===== src/rtl/character_up_down_mover.sv =====
// Vertical motion of a sprite over a tile map: gravity, one-shot jumps, ceiling and floor stops.
// One-edge latency from tile/position/jump inputs to char_y, airborne and jump_ack; no backpressure.
module character_up_down_mover #(
  parameter int BDR             = 0,
  parameter int SKY             = 1,
  parameter int BLK             = 2,
  parameter int GND             = 3,
  parameter int CHARACTER_WIDTH = 42,
  parameter int SCREEN_HEIGHT   = 480,
  parameter int BLOCK_WIDTH     = 40,
  parameter int JUMP_HEIGHT     = 120,
  parameter int START_Y         = 358
) (
  input  logic                      movement_clock,
  input  logic                      reset,
  input  logic [11:0][16:0][7:0]    background,
  input  logic signed [31:0]        char_x,
  input  logic                      jump_req,
  output logic signed [31:0]        char_y,
  output logic                      airborne,
  output logic                      jump_ack
);

  localparam int RW = $clog2(JUMP_HEIGHT + 1);
  localparam logic [RW-1:0] JUMP_MAX = RW'(JUMP_HEIGHT);

  typedef enum logic [1:0] {GROUNDED, RISING, FALLING} state_t;

  state_t             state_q, state_d;
  logic signed [31:0] char_y_q, char_y_d;
  logic [RW-1:0]      rise_cnt_q, rise_cnt_d;
  logic               armed_q, armed_d;
  logic               airborne_q;
  logic               jump_ack_q, jump_ack_d;

  logic [4:0]         col_l, col_r;
  logic [3:0]         row_up, row_dn;
  logic               solid_up, solid_dn;

  function automatic logic [4:0] clamp_col(input logic signed [31:0] v);
    if (v < 0)       return 5'd0;
    else if (v > 16) return 5'd16;
    else             return v[4:0];
  endfunction

  function automatic logic [3:0] clamp_row(input logic signed [31:0] v);
    if (v < 0)       return 4'd0;
    else if (v > 11) return 4'd11;
    else             return v[3:0];
  endfunction

  // Open codes win if a tile table ever aliases an open code onto a solid one.
  function automatic logic tile_solid(input logic [7:0] code);
    return ((code == 8'(BLK)) || (code == 8'(GND))) &&
           (code != 8'(SKY)) && (code != 8'(BDR));
  endfunction

  assign col_l  = clamp_col(char_x / BLOCK_WIDTH);
  assign col_r  = clamp_col((char_x + CHARACTER_WIDTH - 1) / BLOCK_WIDTH);
  assign row_up = clamp_row((char_y_q - 1) / BLOCK_WIDTH);
  assign row_dn = clamp_row((char_y_q + CHARACTER_WIDTH) / BLOCK_WIDTH);

  // Screen edges are forced solid, so row clamping never decides a collision.
  assign solid_up = tile_solid(background[row_up][col_l]) |
                    tile_solid(background[row_up][col_r]) |
                    (char_y_q == 0);
  assign solid_dn = tile_solid(background[row_dn][col_l]) |
                    tile_solid(background[row_dn][col_r]) |
                    (char_y_q + CHARACTER_WIDTH >= SCREEN_HEIGHT);

  always_comb begin
    state_d    = state_q;
    char_y_d   = char_y_q;
    rise_cnt_d = rise_cnt_q;
    armed_d    = armed_q | ~jump_req;
    jump_ack_d = 1'b0;
    case (state_q)
      GROUNDED: begin
        if (!solid_dn) begin
          state_d = FALLING;
        end else if (jump_req && armed_q && !solid_up) begin
          state_d    = RISING;
          rise_cnt_d = '0;
          armed_d    = 1'b0;
          jump_ack_d = 1'b1;
        end
      end
      RISING: begin
        if (solid_up || (rise_cnt_q == JUMP_MAX)) begin
          state_d = FALLING;
        end else begin
          char_y_d   = char_y_q - 1;
          rise_cnt_d = rise_cnt_q + 1'b1;
        end
      end
      FALLING: begin
        if (solid_dn) state_d = GROUNDED;
        else          char_y_d = char_y_q + 1;
      end
      default: state_d = FALLING;
    endcase
  end

  always_ff @(posedge movement_clock or negedge reset) begin
    if (!reset) begin
      state_q    <= FALLING;
      char_y_q   <= START_Y;
      rise_cnt_q <= '0;
      armed_q    <= 1'b0;
      airborne_q <= 1'b1;
      jump_ack_q <= 1'b0;
    end else begin
      state_q    <= state_d;
      char_y_q   <= char_y_d;
      rise_cnt_q <= rise_cnt_d;
      armed_q    <= armed_d;
      airborne_q <= (state_d != GROUNDED);
      jump_ack_q <= jump_ack_d;
    end
  end

  assign char_y   = char_y_q;
  assign airborne = airborne_q;
  assign jump_ack = jump_ack_q;

endmodule


===== config.mk =====
export PLATFORM = ihp-sg13g2
export DESIGN_NAME = character_up_down_mover
export DESIGN_NICKNAME = d
export VERILOG_FILES = /design/src/rtl/character_up_down_mover.sv
export SDC_FILE = /design/constraint.sdc
export NUM_CORES = 2
export LEC_CHECK = 0
export BUFFER_PORTS_ARGS = -buffer_cell sg13g2_buf_2
export CORE_AREA = 20 20 564 567
export CTS_CLUSTER_SIZE = 5
export DETAILED_ROUTE_END_ITERATION = 7
export DIE_AREA = 0 0 584 587
export PLACE_DENSITY = 0.64
export SYNTH_ARGS = -nofsm -noshare
export SYNTH_HDL_FRONTEND = slang
export SYNTH_SLANG_ARGS = --single-unit
export TNS_END_PERCENT = 30

===== constraint.sdc =====
create_clock -name movement_clock -period 22 [get_ports movement_clock]
set_input_delay 3.3 -clock movement_clock [delete_from_list [all_inputs] [get_ports movement_clock]]
set_output_delay 3.3 -clock movement_clock [all_outputs]
set_load 0.01 [all_outputs]

* After elaboration in Yosys (flattened, before gate mapping) *
Cells that the tools add are included.

word-level totals
  register bits = 44
  output and inout port bits = 34
  word-level logic and storage cells = 119

cells by class
  add/subtract/negate cells = 6
  div/mod/pow operators = 4
  $lt $le $gt $ge = 13
  equality and inequality tests = 19
  multiplexer cells = 38
  bitwise operators = 6
  reduce and logical (&&, ||, !) cells = 27

operators with widths
  cell                                                                            number
  136-bit binary-select mux with 4-bit select                                     2
  136-bit two-way mux                                                             2
  8-bit binary-select mux with 5-bit select                                       4
  32-bit by 7-bit divider with 32-bit output (second input constant)              4
  32-bit by 1-bit less-than comparator with 1-bit output (second input constant)  4
  32-bit by 7-bit adder with 32-bit output (second input constant)                2
  8-bit by 2-bit == test with 1-bit output (second input constant)                8
  32-bit by 5-bit > comparator with 1-bit output (second input constant)          2
  32-bit by 6-bit > comparator with 1-bit output (second input constant)          2
  32-bit two-way mux                                                              2
  32-bit one-hot mux with 2 select lines                                          1
  32-bit by 2-bit subtractor with 32-bit output (second input constant)           2
  32-bit by 2-bit adder with 32-bit output (second input constant)                1
  32-bit by 10-bit >= comparator with 1-bit output (second input constant)        1
  32-bit zero test                                                                1
  8-bit two-way mux                                                               4
  8-bit by 1-bit inequality test with 1-bit output (second input constant)        4
  8-bit nonzero test                                                              4
  7-bit two-way mux                                                               3
  5-bit two-way mux                                                               4
  4-bit two-way mux                                                               4
  7-bit one-hot mux with 2 select lines                                           1
  5-bit by 6-bit less-than comparator with 1-bit output (second input constant)   2
  1-bit logical AND                                                               10
  17 further kinds                                                                39

* Depth between registers and ports, before layout *
  depth in word-level cells = 21
  gate-level depth with buffers = 88
  gate-level depth less buffers = 50

* Worst setup path after synthesis *
Ideal clock, no wire load.

  kind = input to register
  start point = input char_x[1]
  end point = register char_y_q[23], in the netlist char_y[23]
  data arrival time = 11.335 ns
  required time = 21.878 ns
  setup slack = 10.543 ns
  stages = 81
  buffers on the path = 31
  path through = buf_2 and3_1 buf_4 o21ai_1 buf_4 a21o_1 buf_4 or4_1 a21oi_1 a21o_1 buf_4 mux2_1 buf_2 xor2_1 buf_8 a21o_1 buf_2 nand2_1 [... 45 more ...] xnor2_1 buf_2 nor2_1 buf_4 nor2b_1 a221oi_1 a21oi_1 nand2b_1 a22oi_1 a21oi_2 buf_8 and2_1 buf_4 a21oi_2 buf_8 buf_16 a21o_1 a21oi_1

on the way
  longest elaborated chain between the ends = 17
  elaborated cells on any way between the ends = 56
  those cells by class = 2 x add/sub; 2 x div; 4 x order compare; 14 x eq/ne; 12 x mux; 4 x bitwise; 18 x reduce/logical

ends and longest elaborated chain
  item                                            line  source
  from (decl)                                     17    input logic signed [31:0] char_x,
  32-bit by 7-bit adder with 32-bit output        59    assign col_r = clamp_col((char_x + CHARACTER_WIDTH - 1) / BLOCK_WIDTH);
  32-bit by 2-bit subtractor with 32-bit output   59
  32-bit by 7-bit divider with 32-bit output      59
  32-bit by 6-bit > comparator with 1-bit output  42    else if (v > 16) return 5'd16;
  5-bit two-way mux                               42
  5-bit two-way mux                               41    if (v < 0) return 5'd0;
  8-bit binary-select mux with 5-bit select       65    tile_solid(background[row_up][col_r]) |
  8-bit two-way mux (implied by the code)         65
  8-bit by 2-bit == test with 1-bit output        54    return ((code == 8'(BLK)) || (code == 8'(GND))) &&
  1-bit logical OR                                54
  1-bit logical AND                               54
  1-bit logical AND                               55    (code != 8'(SKY)) && (code != 8'(BDR));
  1-bit bitwise OR                                64    assign solid_up = tile_solid(background[row_up][col_l]) |
  1-bit bitwise OR                                65
  1-bit logical OR                                89    if (solid_up || (rise_cnt_q == JUMP_MAX)) begin
  2-bit inequality test (no source line)          n/a
  3-bit AND reduction (no source line) *          n/a
  to (signal assigned)                            114   char_y_q <= char_y_d;
  to (decl)                                       30    logic signed [31:0] char_y_q, char_y_d;

Mark *: on every way between the ends. The rest lies on a longest branch, timed or not. The select of a mux whose other input is x is not followed.
A chain may end at the register's enable or synchronous reset.

* Final worst setup path *
  start point = input char_x[1]
  end point = register char_y_q[20], in the netlist char_y[20]

Same word-level chain as after synthesis.

==> flow_summary.ini <==
[yosys]
synth_top_cell_area_share_pct = 7.23
ys_warn_count = 1
postSynthCellCount = 9130
synthTopCellsByArea = o21ai_1 7.2%, nor3_1 6.9%, nor2_1 6.6%, a221oi_1 6.3%, buf_8 5.9%
ys_seq_area_share_pct = 2.19
synth_common_cells = 898 x nor2_1, 785 x o21ai_1, 751 x nor3_1
yosysMostFrequentCell = nor2_1
synth_area_mm2 = 0.0985
synth_cell_type_count = 48
synth-seq-cells = 44
avgSynthCellArea_um2 = 10.8
synth_ff_type = dfrbpq_1
syn-num-nets = 10797
synth_top_area_cell = o21ai_1

[timing]
hold_violations = 0
rsz0062_at_grt = no
finalCritPeriodShare_pct = 77.2
finalSetupTns_ns = 0
fanout_violations = 0
worstMarginPinSlew_ns = 1.66
finalSetupViolCount = 0
min_period_ns = 16.99
clock_skew_ns = 0.00564
drv_slew = 0
setup_ws_ns = 5.01
clock.fmax_ghz = 0.0588
relSlewSlack_pct = 33.7

[drt]
metal3_length_um = 250000
wl_metal2_um = 203000
remaining_drc_errors = 0
first_pass_iters = 6
drtIter0Drc = 11236
wl_per_cell_um = 56.4
vias = 82177
ant_nets = 0
viasPerCell = 8.08
wl_um = 574000
metal4_length_um = 96900

[clocking]
cts_resized = 0
clockBufferDepth = 2
cts_max_level = 3
clock-sinks = 44
cts_setup_buffers = 0
tritoncts = built
cts_buffers = 9
clock_latency_ns = 0.17
hold_buffers = 0
root_buffer = buf_16
clk_pin_slew_ns = 0.02

[global_routing]
grt_max_degree = 9
grt_first_pass_wirelength_um = 735000
grt_pass1_vias = 73386
antenna_found_initial = 205
grt.total_usage_pct = 20.4
grt_overflow = 0

[finish]
post-route-cell-area_mm2 = 0.101
fin_nets = 11724
multi_input_area_mm2 = 0.0760
nFillCells = 21200
drive_gt1_share_pct = 16.7
final_cells = 10171
layout.area.seq_mm2 = 0.00216
syn_to_final_growth_pct = 2.11

[critical_path]
cpMostUsedCell = a221oi_1
crit_path_start_kind = input port
critical_path_class = input port to flop
cp-end-kind = flop
path_max_fanout = 8
arrival_ns = 17.01
required_ns = 22.02
slowest_stage = a221oi_1
critPathBufInv = 9
crit_family = compound AO/OA/AOI/OAI gates
slowest_delay_ns = 1.07

[die]
ios = 1701
start_util_pct = 33.3
core_area_mm2 = 0.296
die_y_um = 587
die_x_um = 584
dieArea_mm2 = 0.343
tapcell.inserted = 0
rows = 144

[placement]
gp_congestion = 0.769
dpl_worst_slack_ns = 5.42
place_area_mm2 = 0.0995
placed_cells = 10046
portBuffers = 1496
dp_hpwl_um = 509000

[power]
vdd_drop_max_v = 0.00272
power.leakage_uw = 12.4
total_power_uw = 2560
power_density_mw_per_mm2 = 25.4

[outcome]
status = complete, no violations

[min_path]
hold_path.class = flop to flop

[job]
cap_violations = 0
-- through the flow --
| step | util, % | hold WS [ns] |
|---|---|---|
| 2_1_floorplan | - | 0.270 |
| 6_report | 34.0 | 0.305 |
| 3_5_place_dp | 33.6 | 0.293 |
| 4_1_cts | 33.8 | 0.301 |
| 3_3_place_gp | 33.6 | 0.287 |
| 5_1_grt | 34.0 | 0.326 |
-- flip-flops by register name (all words and copies together), names as in the netlist --
name / cells
state_q: 2
armed_q: 1
rise_cnt_q: 7
airborne: 1
jump_ack: 1
char_y: 32
-- path summary, 6_finish.rpt --
path / start / to / slack, ns / cells past startpoint
worst max register to register: char_y[2] / char_y[20] / 5.94 / 60
worst min-delay path: armed_q / armed_q / 0.30 / 2
min in group asynchronous: reset / state_q[0] / 3.36 / 1
worst max-delay path: char_x[1] / char_y[20] / 5.01 / 55
max in group asynchronous: reset / char_y[17] / 17.88 / 4
worst min register to register: armed_q / armed_q / 0.30 / 2
-- power by group --
part           total (µW)  switching [µW]  internal (µW)
Combinational        2320            1570            744
Clock                98.3            27.4           59.9
Sequential            141            16.5            124
-- placed cells by master, fill, tap and decap left out, types with 5 or more instances in the layout --
master	count
a21o_1	201
a21oi_1	589
a21oi_2	29
a221oi_1	429
a22oi_1	259
and2_1	194
and3_1	86
and3_2	5
and4_1	84
antennanp	112
buf_1	812
buf_16	9
buf_2	1496
dfrbpq_1	44
inv_1	347
inv_2	6
mux2_1	307
mux4_1	26
nand2_1	707
nand2_2	23
nand2b_1	145
nand3_1	469
nand3b_1	56
nand4_1	235
nor2_1	898
nor2_2	36
nor2b_1	55
nor3_1	751
nor3_2	26
nor4_1	246
nor4_2	28
o21ai_1	785
or2_1	175
or3_1	112
or4_1	91
xnor2_1	198
xor2_1	77
-- final cells by class --
| cell class | count | share of cell area, % |
|---|---|---|
| clock buffers | 9 | 0.406 |
| multi-input cells | 7343 | 75.5 |
| repair buffers | 2308 | 19.4 |
| diodes | 112 | 0.606 |
| flip-flops and latches | 44 | 2.14 |
| inverters | 351 | 1.92 |
| clock inverters | 4 | 0.0216 |
-- layer usage --
layer   global-route usage, %  up-vias  part of all wire (%)
Metal4                   7.96     1216                    17
Metal1                      -    34520                     -
Metal2                   39.5    38166                    35
Metal3                   32.5     8275                    43
Metal5                   2.67        -                   4.2
-- kinds of logic (layout without fill, tap and decap cells) --
kind of cell	after synthesis	count (layout)	share of synthesized area, %
other cells	0	112	0
simple gates	4440	4440	41.5
buf+inv	1743	2672	20.7
flops	44	44	2.19
xor+xnor	275	275	4.05
compound gates	2293	2293	24.9
mux	335	335	6.70
-- tightest hold or removal path, stage by stage, from the launching register on --
cell	delay [ns]
dfrbpq_1	0.17
inv_1	0.03
a21oi_1	0.06
Note: power is estimated with default switching activity, not from simulation.
